`src/rtl/binary_mul_7_share_arb_if.sv`:
```
// Request/response channels between client blocks and the shared 7x7 multiplier arbiter.
// master = client side, slave = arbiter side.
interface binary_mul_7_share_arb_if #(
  parameter int NUM_REQ = 4
);
  localparam int ID_W = $clog2(NUM_REQ);

  logic [NUM_REQ-1:0]   req_valid;
  logic [7*NUM_REQ-1:0] req_a;
  logic [7*NUM_REQ-1:0] req_b;
  logic [NUM_REQ-1:0]   req_ready;
  logic                 rsp_valid;
  logic [ID_W-1:0]      rsp_id;
  logic [13:0]          rsp_p;
  logic                 rsp_ready;

  modport master (
    output req_valid, req_a, req_b, rsp_ready,
    input  req_ready, rsp_valid, rsp_id, rsp_p
  );

  modport slave (
    input  req_valid, req_a, req_b, rsp_ready,
    output req_ready, rsp_valid, rsp_id, rsp_p
  );
endinterface

```
`src/rtl/binary_mul_7_share_arb.sv`:
```
// Round-robin sequencer sharing one registered 7x7 multiplier among NUM_REQ requesters.
// Optional macro BMUL_ARB_ZERO_BYPASS_EN: ops with a zero operand skip the multiplier.
module binary_mul_7_share_arb #(
  parameter int NUM_REQ = 4,
  parameter int MUL_LAT = 1
) (
  input  logic                          clk,
  input  logic                          rst_n,
  binary_mul_7_share_arb_if.slave       bus,
  output logic [6:0]                    mul_a,
  output logic [6:0]                    mul_b,
  output logic                          mul_en,
  input  logic [13:0]                   mul_p,
  output logic                          busy
);
  localparam int ID_W  = $clog2(NUM_REQ);
  localparam int CNT_W = (MUL_LAT > 1) ? $clog2(MUL_LAT) : 1;

  typedef enum logic [1:0] {IDLE, ISSUE, WAIT, RESP} state_t;

  state_t          state;
  logic [ID_W-1:0] rr_ptr;
  logic [CNT_W-1:0] wcnt;
  logic [ID_W-1:0] grant;
  logic [ID_W-1:0] scan;
  logic            grant_vld;
  logic [6:0]      sel_a;
  logic [6:0]      sel_b;
  logic            accept;

  // Scan from farthest to nearest so the requester closest after rr_ptr wins.
  always_comb begin
    grant     = '0;
    grant_vld = 1'b0;
    scan      = '0;
    for (int k = NUM_REQ; k >= 1; k--) begin
      scan = ID_W'((int'(rr_ptr) + k) % NUM_REQ);
      if (bus.req_valid[scan]) begin
        grant     = scan;
        grant_vld = 1'b1;
      end
    end
  end

  always_comb begin
    sel_a = '0;
    sel_b = '0;
    for (int i = 0; i < NUM_REQ; i++) begin
      if (grant == ID_W'(i)) begin
        sel_a = bus.req_a[7*i +: 7];
        sel_b = bus.req_b[7*i +: 7];
      end
    end
  end

  assign accept = (state == IDLE) && grant_vld;

  // Held at zero during reset so no grant is visible before the FSM is live.
  always_comb begin
    bus.req_ready = '0;
    if (rst_n && accept) bus.req_ready[grant] = 1'b1;
  end

  always_ff @(posedge clk) begin
    if (!rst_n) begin
      state         <= IDLE;
      rr_ptr        <= ID_W'(NUM_REQ - 1);
      wcnt          <= '0;
      mul_a         <= '0;
      mul_b         <= '0;
      mul_en        <= 1'b0;
      busy          <= 1'b0;
      bus.rsp_valid <= 1'b0;
      bus.rsp_id    <= '0;
      bus.rsp_p     <= '0;
    end else begin
      case (state)
        IDLE: begin
          if (accept) begin
            rr_ptr     <= grant;
            bus.rsp_id <= grant;
            busy       <= 1'b1;
`ifdef BMUL_ARB_ZERO_BYPASS_EN
            if (sel_a == 7'd0 || sel_b == 7'd0) begin
              bus.rsp_p     <= '0;
              bus.rsp_valid <= 1'b1;
              state         <= RESP;
            end else begin
              mul_a  <= sel_a;
              mul_b  <= sel_b;
              mul_en <= 1'b1;
              state  <= ISSUE;
            end
`else
            mul_a  <= sel_a;
            mul_b  <= sel_b;
            mul_en <= 1'b1;
            state  <= ISSUE;
`endif
          end
        end
        ISSUE: begin
          mul_en <= 1'b0;
          wcnt   <= CNT_W'(MUL_LAT - 1);
          state  <= WAIT;
        end
        // The product is only trusted in the last WAIT cycle.
        WAIT: begin
          if (wcnt == '0) begin
            bus.rsp_p     <= mul_p;
            bus.rsp_valid <= 1'b1;
            state         <= RESP;
          end else begin
            wcnt <= wcnt - CNT_W'(1);
          end
        end
        RESP: begin
          if (bus.rsp_ready) begin
            bus.rsp_valid <= 1'b0;
            busy          <= 1'b0;
            state         <= IDLE;
          end
        end
        default: state <= IDLE;
      endcase
    end
  end
endmodule
```
`src/flat_wrapper.sv`:
```
// flat-port wrapper written by rule: the top's interface ports become plain ports
module binary_mul_7_share_arb_flat 
#(
  parameter int NUM_REQ = 4,
  parameter int MUL_LAT = 1
)
  (clk, rst_n, mul_a, mul_b, mul_en, mul_p, busy, bus_req_valid, bus_req_a, bus_req_b, bus_rsp_ready, bus_req_ready, bus_rsp_valid, bus_rsp_id, bus_rsp_p);
  binary_mul_7_share_arb_if #(.NUM_REQ(NUM_REQ)) bus_i ();
  input  logic clk;
  input  logic rst_n;
  output logic [6:0] mul_a;
  output logic [6:0] mul_b;
  output logic mul_en;
  input  logic [13:0] mul_p;
  output logic busy;
  input wire logic [$bits(bus_i.req_valid)-1:0] bus_req_valid;
  input wire logic [$bits(bus_i.req_a)-1:0] bus_req_a;
  input wire logic [$bits(bus_i.req_b)-1:0] bus_req_b;
  input wire logic [$bits(bus_i.rsp_ready)-1:0] bus_rsp_ready;
  output wire logic [$bits(bus_i.req_ready)-1:0] bus_req_ready;
  output wire logic [$bits(bus_i.rsp_valid)-1:0] bus_rsp_valid;
  output wire logic [$bits(bus_i.rsp_id)-1:0] bus_rsp_id;
  output wire logic [$bits(bus_i.rsp_p)-1:0] bus_rsp_p;
  assign bus_i.req_valid = bus_req_valid;
  assign bus_i.req_a = bus_req_a;
  assign bus_i.req_b = bus_req_b;
  assign bus_i.rsp_ready = bus_rsp_ready;
  assign bus_req_ready = bus_i.req_ready;
  assign bus_rsp_valid = bus_i.rsp_valid;
  assign bus_rsp_id = bus_i.rsp_id;
  assign bus_rsp_p = bus_i.rsp_p;
  binary_mul_7_share_arb #(.NUM_REQ(NUM_REQ), .MUL_LAT(MUL_LAT)) u_core (.clk(clk), .rst_n(rst_n), .bus(bus_i), .mul_a(mul_a), .mul_b(mul_b), .mul_en(mul_en), .mul_p(mul_p), .busy(busy));
endmodule
```
`config.mk`:
```
export PLATFORM = asap7
export DESIGN_NAME = binary_mul_7_share_arb_flat
export DESIGN_NICKNAME = d
export VERILOG_FILES = /design/src/rtl/binary_mul_7_share_arb_if.sv /design/src/rtl/binary_mul_7_share_arb.sv /design/src/flat_wrapper.sv
export SDC_FILE = /design/constraint.sdc
export NUM_CORES = 1
export LEC_CHECK = 0
export ABC_AREA = 1
export BUFFER_PORTS_ARGS = -buffer_cell BUFx2_ASAP7_75t_R
export CORE_MARGIN = 1.2
export CORE_UTILIZATION = 40
export CORNER = WC
export DETAILED_ROUTE_END_ITERATION = 10
export GPL_TIMING_DRIVEN = 0
export PLACE_DENSITY = 0.68
export REMOVE_ABC_BUFFERS = 1
export SETUP_SLACK_MARGIN = 2.0
export SLEW_MARGIN = 10
export SYNTH_ARGS = -nofsm -noshare
export SYNTH_HDL_FRONTEND = slang
export SYNTH_SLANG_ARGS = --single-unit
```
`constraint.sdc`:
```
# times in ps, capacitances in fF
create_clock -name clk -period 580 [get_ports clk]
set_clock_uncertainty 5 [all_clocks]
set_input_delay 87 -clock clk [delete_from_list [all_inputs] [get_ports clk]]
set_output_delay 87 -clock clk [all_outputs]
set_load 3 [all_outputs]
```
Word level (Yosys, flattened, before mapping):

Index checks and enable logic that the tools add are counted.
W data, S select, Z words.

* magnitude comparators: 6
* add/sub/neg operators: 5
* eq/ne operators: 9
* reduce and logical (&&, ||, !) cells: 15
* muxes and demuxes: 39
* bitwise gates (word level): 1

Operator list (number)
* $mux W7: 8
* $lt A2 B3 Y1 const B: 5
* $mux W2: 7
* $mux W1: 13
* $reduce_and A3 Y1: 3
* $bmux W1 S2: 4
* $eq A2 B2 Y1 const B: 4
* $pmux W1 S2: 4
* $pmux W2 S4: 1
* $reduce_bool A2 Y1: 4
* $reduce_and A2 Y1: 3
* $add A2 B1 Y2 const B: 2
* $add A2 B2 Y2 const B: 2
* $eq A2 B1 Y1 const B: 2
* $logic_not A2 Y1: 2
* $mux W4: 1
* $ne A2 B2 Y1 const B: 2
* $logic_and A1 B1 Y1: 3
* $demux W1 S2: 1
* $ge A2 B1 Y1 const B: 1
* $ne A2 B1 Y1 const B: 1
* $not A1 Y1: 1
* $sub A1 B1 Y1 const B: 1

* register bits after elaboration: 38
* bits of input ports: 77
* word-level logic and storage cells: 85
* output and inout bits: 37

Depth between registers and ports, before layout:

Gate-level depths: netlist (run 1).

* depth after elaboration: 12
* mapped depth: 12
* depth with buffers taken out: 11

Least setup slack after synthesis (run 1):

OpenSTA, ideal clock, no wires.

* path type: reg-to-output
* start: register u_core.rr_ptr[0]
* end: output port bus_req_ready[2]
* data required time: 488.0 ps
* slack: 25.1 ps
* arrival time: 462.9 ps
* stages on the path, launching flop included: 10
* cell sequence: DFFHQNx1 INVx1 NAND2x1 NAND2x1 NOR2x1 AND3x1 NOR2x1 BUFx2 AND2x2 AND4x1

* word-level cells in the longest chain between the ends: 12

RTL lines
* start, declared: RTL line binary_mul_7_share_arb.sv:22 `logic [ID_W-1:0] rr_ptr;`
* start signal, assigned: RTL line binary_mul_7_share_arb.sv:67 `rr_ptr <= ID_W'(NUM_REQ - 1);`
* start signal, assigned: RTL line binary_mul_7_share_arb.sv:80 `rr_ptr <= grant;`
* $add A2 B1 Y2: RTL line binary_mul_7_share_arb.sv:37 `scan = ID_W'((int'(rr_ptr) + k) % NUM_REQ);`
* $bmux W1 S2: RTL line binary_mul_7_share_arb.sv:38 `if (bus.req_valid[scan]) begin`
* $mux W1 (implied by the code): RTL line binary_mul_7_share_arb.sv:38
* $mux W2 (4 in a row): RTL line binary_mul_7_share_arb.sv:38
* $lt A2 B3 Y1 (implied by the code) or $ge A2 B1 Y1 (tied branches): RTL line binary_mul_7_share_arb.sv:61 `if (rst_n && accept) bus.req_ready[grant] = 1'b1;`
* $logic_and A1 B1 Y1 (implied by the code): RTL line binary_mul_7_share_arb.sv:61
* $mux W1 (implied by the code): RTL line binary_mul_7_share_arb.sv:61
* $demux W1 S2: RTL line binary_mul_7_share_arb.sv:61
* $mux W4 *: RTL line binary_mul_7_share_arb.sv:61
* end, declared: RTL line flat_wrapper.sv:20 `output wire logic [$bits(bus_i.req_ready)-1:0] bus_req_ready;`

Mark *: on every way between the ends. The rest lies on a longest branch, timed or not. The select of a mux whose other input is x is not followed.

Worst setup path after layout (run 1):

* start: register u_core.rr_ptr[0]
* end: output port bus_req_ready[3]

Same word-level chain as after synthesis.

==> results of run 1 <==
## Yosys cell counts, drive strengths merged, types with 3 or more instances
| cell | instances |
|---|---|
| AND3 | 3 |
| OA211 | 14 |
| NAND2 | 30 |
| OA21 | 19 |
| OAI21 | 8 |
| AO21 | 21 |
| INV | 105 |
| NOR2 | 65 |
| BUF | 29 |
| AND2 | 5 |
| NOR3 | 14 |
| DFFHQN | 37 |
| AOI21 | 21 |
## worst max-delay path: cells and delay by family (launching register included)
kind	cells	cell delay [ps]
xor+xnor	1	65
buf+inv	2	74
compound gates	2	76
flops	1	111
simple gates	3	112
## cells by family after synthesis
| group | count (synthesis) |
|---|---|
| flops | 37 |
| compound gates | 87 |
| buf+inv | 134 |
| simple gates | 120 |
| xor+xnor | 2 |
## where the power goes
| part | total [mW] | switching, mW | leakage, nW | internal [mW] |
|---|---|---|---|---|
| sequential | 0.109 | 0.0121 | 105 | 0.0968 |
| clock | 0.0440 | 0.0219 | 17.4 | 0.0220 |
| combinational | 0.430 | 0.236 | 521 | 0.194 |
## area by class of cell
| cell class | count | area, um^2 |
|---|---|---|
| inverter | 105 | 4.666 |
| sequential | 37 | 10.82 |
| tap | 72 | 2.100 |
| fill | 558 | 43.16 |
| clock inverter | 2 | 0.1750 |
| clock buffer | 6 | 0.8019 |
| multi-input combinational | 210 | 22.39 |
| timing repair buffer | 155 | 12.47 |
## per-layer routing
layer	GRT usage [%]	vias to the layer above
M1	-	1401
M2	15.75	1618
M3	14.09	178
M4	4.796	38
M5	1.783	0
M6	0	0
M7	0	-
## worst max-delay path by stage
stage	from	to	slack [ps]	cells after the start
global placement	u_core.rr_ptr[0]	u_core.rr_ptr[1]	-198	9
CTS	u_core.rr_ptr[0]	bus_req_ready[1]	-36	8
global route	u_core.rr_ptr[0]	bus_req_ready[1]	-50	8
detailed placement	u_core.rr_ptr[0]	u_core.rr_ptr[1]	-204	9
finish	u_core.rr_ptr[0]	bus_req_ready[3]	-33	8
floorplan	u_core.rr_ptr[0]	bus_req_ready[2]	-87	8
## what timing repair did
| item | 4_1_cts | 5_1_grt |
|---|---|---|
| gates cloned | 2 | 0 |
| pin swaps | 11 | 5 |
| endpoints found under the setup margin | 24 | 19 |
| setup buffers | 25 | 10 |
| gates resized for setup | 24 | 2 |
## registers in the layout (all words and copies together) (netlist names)
signal                cells
u_core.bus.rsp_p         14
u_core.busy               1
u_core.rr_ptr             2
u_core.mul_b              7
u_core.mul_a              7
u_core.bus.rsp_valid      1
u_core.state              2
u_core.bus.rsp_id         2
u_core.mul_en             1
==> summary.md, run 1 <==
| Metric | Value |
|---|---|
| Status | finished, violations left |
| Violated checks | setup timing |
| Initial Util | 41.41% |
| Synth top area share | 26.98% |
| Design Power | 0.5831 mW |
| Yosys reg bits | 37 |
| Hold wc startpoint | bus_rsp_ready |
| Worst setup path class | flip-flop to output pin |
| ANT nets after route | 0 |
| GP Congestion | 0.5492 |
| Total congestion overflow | 0 |
| Num CTS Buffers | 5 |
| CTS Buffer Depth | 2 |
| Routed wire length | 914 um |
| Adder-Cell Fraction of Synth Area | 0% |
| Crit path DAT | 521 ps |
| Post-synthesis compound-gate area fraction | 23.59% |
| DRT Pass-1 Iters | 3 |
| P per Cell Area | 10920 mW/mm^2 |
| Ys async rst share | 0% |
| Maximum Capacitance Violations | 0 |
| Largest net degree at the start of global routing | 22 |
| WHS Endpoint | u_core.bus.rsp_valid |
| Area Growth Syn to Fin | 33.58% |
| Port bufs | 113 |
| # placed instances | 542 |
| Simple-Gate Fraction of Synth Area | 30.22% |
| Worst R2R Setup Slack | 20 ps |
| Top Metal Used | M5 |
| Actual transition at the worst max-transition pin | 193.1 ps |
| Leading area contributor after synthesis | DFFHQNx1 |
| Worst path max stage delay | 111 ps |
| Worst reg2reg startpoint | u_core.rr_ptr[0] |
| Global Route Usage Sum | 7.409% |
| Period minus WS final | 613.1 ps |
| M3 wire len | 396 um |
| Largest family of logic cells by synthesized area | simple AND/OR/NAND/NOR gates |
| Clock Root Buffer | BUFx2 |
| Final setup TNS | -115.1 ps |
| CP Capture Type | output pin |
| CTS Hold Buffers Added | 0 |
| Die span in y | 12.40 um |
| Cell count after synthesis | 380 |
| Final HPWL DP | 696.9 um |
| Detail-routed via count per cell | 5.511 |
| Routed via count | 3235 |
| Finished Cell Area | 53.42 um^2 |
| CP max stage cell | DFFHQNx2 |
| RSZ-0062 raised after global routing | yes |
| Core Util, Final | 55.31% |
| FMAX | 1631 MHz |
| Post-Syn Area | 39.99 um^2 |
| Slew HR | 39.67% |
| Routed M2 length | 348 um |
| Final setup margin | -33.06 ps |
| Critical R2R Capture | u_core.mul_b[1] |
| Clock sinks | 37 |
| Vias in the first global route | 3314 |
| Post-route insts no fill | 587 |
| P_leak | 643.9 nW |
| Share of cells above drive strength 1 | 43.69% |
| Clk slew on worst S/H paths | 60 ps |
| Number of H-tree levels | 2 |
| Seq/Total Area, Yosys | 26.98% |
| Tcrit/Tclk final | 105.7% |
| Setup Slack @ Placement | -204.1 ps |
| Worst skew pair latency | 82 ps |
| Routed length per instance | 1.557 um |
| Core ar. | 96.58 um^2 |
| Reg2Reg Depth | 12 |
| Die Span X | 12.40 um |
| Slew Limit Fails | 0 |
| WHS | 38.74 ps |
| CP Launch Type | flip-flop |
| Placed cell area | 48.38 um^2 |
| Worst endpoint required time | 488 ps |
| Worst hold stages | 4 |
| Nets | 591 |
| Commonest non-fill, non-tap cells in the layout | BUFx2 (136), INVx1 (101), NOR2x1 (54) |
| Primary FF master, synth | DFFHQNx1 |
| Die area | 153.7 um^2 |
| Top cells by area, synth | DFFHQNx1 (27%), NOR2x1 (12%), INVx1 (11%) |
| Xor-xnor portion of the synthesized cell area | 0.8020% |
| # IOs | 114 |
| Worst Hold Class | input pin to flip-flop |
| Ant diodes | 0 |
| FP Rows | 36 |
| CP Max Fanout | 6 |
| CTS tree | built |
| Mean Syn Cell Area | 0.1052 um^2 |
| # setup viols final | 4 |
| Synth warn | 1 |
| Synth unique cells | 26 |
| CP Cell Sequence | BUFx6f, XOR2x2, OAI21x1, NAND2x2, AOI211x1, NOR2x1, AND3x1, BUFx3 |
| Routed wl M4 | 136 um |
| Max IR drop VDD | 3489 uV |
| DRC errors left | 0 |
| Final hold vios | 0 |
| Global-route wire length before repair | 1471 um |
| Commonest non-fill, non-tap cell in the layout | BUFx2 |
| First DRT Iteration DRCs | 29 |
No activity file was read; power rests on OpenSTA's default activity.
==> run 2, diff against run 1 <==
--- a/config.mk
+++ b/config.mk
@@ -6,13 +6,13 @@
 export NUM_CORES = 1
 export LEC_CHECK = 0
 export ABC_AREA = 1
-export BUFFER_PORTS_ARGS = -buffer_cell BUFx2_ASAP7_75t_R
 export CORE_MARGIN = 1.2
 export CORE_UTILIZATION = 40
 export CORNER = WC
 export DETAILED_ROUTE_END_ITERATION = 10
+export DONT_BUFFER_PORTS = 1
 export GPL_TIMING_DRIVEN = 0
-export PLACE_DENSITY = 0.68
+export PLACE_DENSITY = 0.58
 export REMOVE_ABC_BUFFERS = 1
 export SETUP_SLACK_MARGIN = 2.0
 export SLEW_MARGIN = 10
==> run 2 against run 1 <==
Against the previous run:
- the run still ends with setup timing unresolved
- design area down 14%
- flip-flop and latch count did not move
- via count fell by 12%
- critical path depth unchanged
- critical endpoint unchanged
- largest cell class unchanged
==> summary.md, run 2 (synthesis gave the netlist of run 1 again) <==
| Metric | Value |
|---|---|
| Critical R2R Capture | u_core.mul_a[1] |
| First DRT Iteration DRCs | 38 (+31%) |
| FMAX | 1647 MHz (+0.95%) |
| Worst reg2reg startpoint | u_core.rr_ptr[0] |
| Filler cells | 534 (-4.3%) |
| DRT Pass-1 Iters | 4 (+1) |
| Die span in y | 12.40 um (unchanged) |
| Worst skew pair latency | 82 ps (about the same) |
| Setup Slack @ Placement | -210.8 ps (-6.643 ps) |
| Final setup margin | -27.27 ps (+5.787 ps) |
| Crit path DAT | 515 ps (-6 ps) |
| Largest net degree at the start of global routing | 19 (-14%) |
| Nets | 475 (-20%) |
| Share of cells above drive strength 1 | 30.33% (-13 points) |
| P_leak | 515.6 nW (-20%) |
| Area Growth Syn to Fin | 14.40% |
| Violated checks | setup timing |
| Tcrit/Tclk final | 104.7% (-1.0 points) |
| CP Max Fanout | 6 (unchanged) |
| Placed cell area | 40.17 um^2 (-17%) |
| GP Congestion | 0.5393 (-1.8%) |
| # IOs | 114 (unchanged) |
| Worst hold stages | 3 (-1) |
| WHS Endpoint | u_core.bus.rsp_valid |
| Clk slew on worst S/H paths | 61 ps (about the same) |
| Core ar. | 96.58 um^2 (unchanged) |
| WHS | 12.76 ps (-25.98 ps) |
| Port bufs | 0 (-100%) |
| Routed length per instance | 1.911 um (+23%) |
| Die area | 153.7 um^2 (unchanged) |
| Final hold vios | 0 (unchanged) |
| Routed via count | 2860 (-12%) |
| CP Capture Type | output pin |
| ANT nets after route | 0 (unchanged) |
| Period minus WS final | 607.3 ps (-5.787 ps) |
| Global Route Usage Sum | 7.113% (-0.30 points) |
| DRC errors left | 0 (unchanged) |
| Status | finished, violations left |
| CP Launch Type | flip-flop |
| Number of H-tree levels | 2 (unchanged) |
| Detail-routed via count per cell | 6.072 (+10%) |
| Worst endpoint required time | 488 ps (about the same) |
| FP Rows | 36 (unchanged) |
| Top flop regs | u_core.bus.rsp_p: 14 flops, u_core.mul_a: 7 flops, u_core.mul_b: 7 flops |
| Clock sinks | 37 (unchanged) |
| Vias in the first global route | 2855 (-14%) |
| Slew HR | 37.05% (-2.6 points) |
| Die Span X | 12.40 um (unchanged) |
| Commonest non-fill, non-tap cell in the layout | INVx1 |
| Final HPWL DP | 648.4 um (-7.0%) |
| Actual transition at the worst max-transition pin | 201.5 ps (+8.395 ps) |
| Storage cell area | 10.82 um^2 (unchanged) |
| Max FFs per register | 14 (unchanged) |
| RSZ-0062 raised after global routing | yes |
| Reg2Reg Depth | 13 (+1) |
| P per Cell Area | 12890 mW/mm^2 (+18%) |
| # setup viols final | 10 (+6) |
| Max IR drop VDD | 3417 uV (-2.1%) |
| Worst setup path class | flip-flop to output pin |
| Routed wire length | 900 um (-1.5%) |
| Final setup TNS | -133.6 ps (-18.48 ps) |
| Maximum Capacitance Violations | 0 (unchanged) |
| Ant diodes | 0 (unchanged) |
| Top reg by flops | u_core.bus.rsp_p |
| Hold wc startpoint | bus_rsp_ready |
| Worst Hold Class | input pin to flip-flop |
| Worst R2R Setup Slack | -7 ps (-26 ps) |
| Finished Cell Area | 45.75 um^2 (-14%) |
| CTS Buffer Depth | 2 (unchanged) |
| Global-route wire length before repair | 1406 um (-4.4%) |
| Num CTS Buffers | 5 (unchanged) |
| Clock Root Buffer | BUFx2 |
| Initial Util | 41.41% (unchanged) |
| Area of the multi-input gates | 23.11 um^2 (+3.2%) |
| Total congestion overflow | 0 (unchanged) |
| CTS tree | built |
| Slew Limit Fails | 0 (unchanged) |
| Commonest non-fill, non-tap cells in the layout | INVx1 (101), NOR2x1 (45), DFFHQNx1 (35) |
## run 2: cell types whose count changed in the layout (fill, tap and decap cells not counted), sizes merged
cell | previous run | this run
BUF | 161 | 45
## run 2: layout make-up
class	count	area share, %
flip-flops and latches	37	23.65
repair buffers	39	8.923
well taps	72	4.589
multi-input cells	210	50.51
clock buffers	6	1.753
inverters	105	10.20
clock inverters	2	0.3824
## run 2: metrics by stage
step / instances / power (mW) / util [%]
final: 471 / 0.5896 / 47.37
after global routing: 471 / 0.6159 / 47.37
after CTS: 463 / 0.5470 / 45.77
after detailed placement: 429 / 0.4478 / 41.59
after global placement: 423 / 0.4339 / 40.75
after floorplan: 351 / 0.3976 / -
## run 2: worst max-delay path by stage
stage | cells after the start | slack (ps) | from | end
after detailed placement | 9 | -211 | u_core.rr_ptr[0] | u_core.rr_ptr[1]
after CTS | 8 | -29 | u_core.rr_ptr[0] | bus_req_ready[3]
after global routing | 7 | -48 | u_core.rr_ptr[0] | bus_req_ready[3]
final | 8 | -27 | u_core.rr_ptr[0] | bus_req_ready[3]
after global placement | 9 | -209 | u_core.rr_ptr[0] | u_core.rr_ptr[1]
after floorplan | 8 | -87 | u_core.rr_ptr[0] | bus_req_ready[2]
## run 2: layer usage
layer  share of wire (%)  GRT usage [%]  wire length, um  up-vias
M4                    14          4.507              130       44
M5                   3.8          1.918               34        0
M1                     -              -                -     1169
M6                     0              0                0        0
M7                     0              0                0        -
M2                    40          16.32              362     1478
M3                    41          12.43              373      169
## run 2: worst max-delay path, stage by stage, from the launching register on
cell and delay (ps):
DFFHQNx2 120, BUFx6f 43, XOR2x2 68, OAI21x1 34
NAND2x2 35, NAND2x2 20, AOI21x1 27, NOR2x1 35
AND3x4 51
## run 2: repair_timing
action | CTS | global route
gates resized for setup | 17 | 19
setup endpoints to repair | 24 | 20
cloned | 2 | 1
pin swaps | 15 | 21
setup buffers | 23 | 8
hold buffers | 1 | 0
endpoints found under the hold margin | 4 | 0
## run 2: report_power, final
part           internal [mW]  leakage [nW]  switching, mW  total, mW
logic                  0.190           393          0.244      0.434
clock network         0.0220          17.4         0.0221     0.0442
registers             0.0968           105         0.0144      0.111
total                  0.309           516          0.280      0.590
==> run 3, diff against run 2 <==
--- a/config.mk
+++ b/config.mk
@@ -14,7 +14,7 @@
 export GPL_TIMING_DRIVEN = 0
 export PLACE_DENSITY = 0.58
 export REMOVE_ABC_BUFFERS = 1
-export SETUP_SLACK_MARGIN = 2.0
+export SETUP_SLACK_MARGIN = 50.0
 export SLEW_MARGIN = 10
 export SYNTH_ARGS = -nofsm -noshare
 export SYNTH_HDL_FRONTEND = slang
==> run 3 against run 2 <==
Against the previous run:
- the flow still finishes with violations (setup timing)
- largest cell class unchanged
- sequential power about the same
- largest power group unchanged
- worst setup slack worse by 11 ps
- flip-flop and latch count is the same
- first-iteration DRC count stayed put
- die area unchanged
- non-clock buffer count increased by 3
- clock-buffer cell count stayed put
- fmax shrank 1.7%
==> summary.md, run 3 (synthesis gave the netlist of run 1 again) <==
| Metric | Value |
|---|---|
| Status | finished, violations left |
| Violated checks | setup timing |
| Die Span X | 12.40 um (unchanged) |
| Total congestion overflow | 0 (unchanged) |
| Routed M2 length | 360 um (-0.55%) |
| Clock power share | 7.4% (about the same) |
| # setup viols final | 18 (+8) |
| Sw Ratio | 46.95% (-0.59 points) |
| Routed length per instance | 1.916 um (+0.25%) |
| Internal power | 0.3170 mW (+2.7%) |
| CTS Buffer Depth | 2 (unchanged) |
| Routed wl M4 | 131 um (+0.77%) |
| Worst setup path class | flip-flop to output pin |
| CTS tree | built |
| WHS | 12.75 ps (-0.01390 ps) |
| Commonest non-fill, non-tap cell in the layout | INVx1 |
| Global Route Usage Sum | 7.274% (+0.16 points) |
| Clock Root Buffer | BUFx2 |
| Reg power frac | 18.3% (-0.6 points) |
| Period minus WS final | 618.1 ps (+10.81 ps) |
| M3 Use GR | 12.97% (+0.54 points) |
| CP Capture Type | output pin |
| Commonest non-fill, non-tap cells in the layout | INVx1 (101), NOR2x1 (47), DFFHQNx1 (35) |
| Max FFs per register | 14 (unchanged) |
| FMAX | 1618 MHz (-1.7%) |
| Slew Limit Fails | 0 (unchanged) |
| DRT Pass-1 Iters | 4 (unchanged) |
| Detail-routed via count per cell | 6.032 (-0.67%) |
| # placed instances | 429 (unchanged) |
| Area Growth Syn to Fin | 15.13% |
| M4 GRT Util | 4.507% (unchanged) |
| Final HPWL DP | 648.4 um (unchanged) |
| P per Cell Area | 13000 mW/mm^2 (+0.88%) |
| ANT nets after route | 0 (unchanged) |
| Slew HR | 38.61% (+1.6 points) |
| Max IR drop VDD | 3442 uV (+0.72%) |
| Die area | 153.7 um^2 (unchanged) |
| P_leak | 521.7 nW (+1.2%) |
| Initial Util | 41.41% (unchanged) |
| Nets | 478 (+0.63%) |
| Worst endpoint required time | 488 ps (about the same) |
| GR peak layer | M2 |
| Design Power | 0.5985 mW (+1.5%) |
| Number of H-tree levels | 2 (unchanged) |
| Worst skew pair latency | 82 ps (about the same) |
| Global-route wire length before repair | 1431 um (+1.8%) |
| GP Congestion | 0.5393 (unchanged) |
| Share of cells above drive strength 1 | 30.35% (about the same) |
| CP Cell Sequence | BUFx6f, XOR2x2, OAI21x1, BUFx2, AO21x1, AOI21x1, AND4x2 |
| Num CTS Buffers | 5 (unchanged) |
| Worst path top cell family by delay | flip-flops |
| Actual transition at the worst max-transition pin | 196.4 ps (-5.011 ps) |
| # IOs | 114 (unchanged) |
| Final setup margin | -38.08 ps (-10.81 ps) |
| Top reg by flops | u_core.bus.rsp_p |
| Clk slew on worst S/H paths | 60 ps (about the same) |
| Crit path DAT | 526 ps (+11 ps) |
| CP Max Fanout | 6 (unchanged) |
| Combinational Power Share | 74.3% (+0.7 points) |
| FP Rows | 36 (unchanged) |
| DRC errors left | 0 (unchanged) |
| CP Launch Type | flip-flop |
| Top flop regs | u_core.bus.rsp_p: 14 flops, u_core.mul_a: 7 flops, u_core.mul_b: 7 flops |
| M3 wire len | 381 um (+2.1%) |
| Clock sinks | 37 (unchanged) |
| CP max stage cell | DFFHQNx2 |
| GR Util M2 | 16.44% (+0.12 points) |
| Buffers plus inverters on the worst setup path | 2 (+1) |
| Core ar. | 96.58 um^2 (unchanged) |
| Worst path max stage delay | 120 ps (about the same) |
| Die span in y | 12.40 um (unchanged) |
| Tcrit/Tclk final | 106.6% (+1.9 points) |
| Final hold vios | 0 (unchanged) |
| Vias in the first global route | 2902 (+1.6%) |
| Largest net degree at the start of global routing | 19 (unchanged) |
| Maximum Capacitance Violations | 0 (unchanged) |
| Post-route insts no fill | 474 (+0.64%) |
| First DRT Iteration DRCs | 38 (unchanged) |
| Sw Pwr | 0.2810 mW (+0.27%) |
| Worst Hold Class | input pin to flip-flop |
| Port bufs | 0 (unchanged) |
| RSZ-0062 raised after global routing | yes |
| Routed wire length | 908 um (+0.89%) |
| Ant diodes | 0 (unchanged) |
| Routed via count | 2859 (-0.035%) |
run 3: cell types whose count changed in the layout (fill, tap and decap cells not counted), sizes merged:
cell / before / now
BUF: 45 / 48
run 3: metrics by stage:
| stage | util, % | instance area (um^2) | TNS [ps] | worst slack (ps) |
|---|---|---|---|---|
| global route | 47.68 | 46.04 | -812.5 | -52.60 |
| detailed placement | 41.59 | 40.17 | -4283 | -210.8 |
| global placement | 40.75 | 39.35 | -4297 | -209.0 |
| CTS | 46.97 | 45.36 | -111.9 | -28.63 |
| floorplan | - | 37.25 | -1656 | -87.50 |
| finish | 47.68 | 46.04 | -563.5 | -38.08 |
run 3: worst paths after layout:
| path | startpoint | end | slack (ps) | cells after the start |
|---|---|---|---|---|
| setup reg to reg | u_core.rr_ptr[0] | u_core.mul_a[6] | -36 | 14 |
| hold / removal | bus_rsp_ready | u_core.bus.rsp_valid | 13 | 3 |
| setup / recovery | u_core.rr_ptr[0] | bus_req_ready[0] | -38 | 7 |
| hold reg to reg | u_core.mul_a[0] | u_core.mul_a[0] | 92 | 2 |
run 3: per-layer routing:
layer | share of wire (%) | vias up
M7 | 0 | -
M6 | 0 | 0
M5 | 3.7 | 0
M4 | 14 | 44
M3 | 42 | 162
M2 | 40 | 1478
M1 | - | 1175
run 3: worst min-delay path, delay by kind of cell:
| family | cells | cell delay [ps] |
|---|---|---|
| AOI/OAI and AO/OA | 1 | 14 |
| and+or+nand+nor | 2 | 28 |
run 3: timing repair:
| action | CTS | global route |
|---|---|---|
| endpoints found under the hold margin | 4 | 0 |
| setup buffers | 27 | 6 |
| gates cloned | 3 | 0 |
| gates resized for setup | 30 | 4 |
| pin swaps | 24 | 10 |
| setup endpoints to repair | 24 | 19 |
| hold buffers | 1 | 0 |
run 3: layout make-up:
class | instances | area [um^2]
clock buffer | 6 | 0.8019
clock inverter | 2 | 0.1750
fill | 537 | 50.53
inverter | 105 | 4.666
multi-input combinational | 210 | 22.99
sequential | 37 | 10.82
tap | 72 | 2.100
timing repair buffer | 42 | 4.491
run 3: power groups by stage:
| stage | sequential (mW) | clock, mW | combinational, mW |
|---|---|---|---|
| 2_1_floorplan | 0.114 | 0 | 0.283 |
| 6_report | 0.110 | 0.0442 | 0.445 |
| 4_1_cts | 0.110 | 0.0449 | 0.427 |
| 3_3_place_gp | 0.116 | 0 | 0.317 |
| 5_1_grt | 0.112 | 0.0468 | 0.467 |
| 3_5_place_dp | 0.117 | 0 | 0.331 |
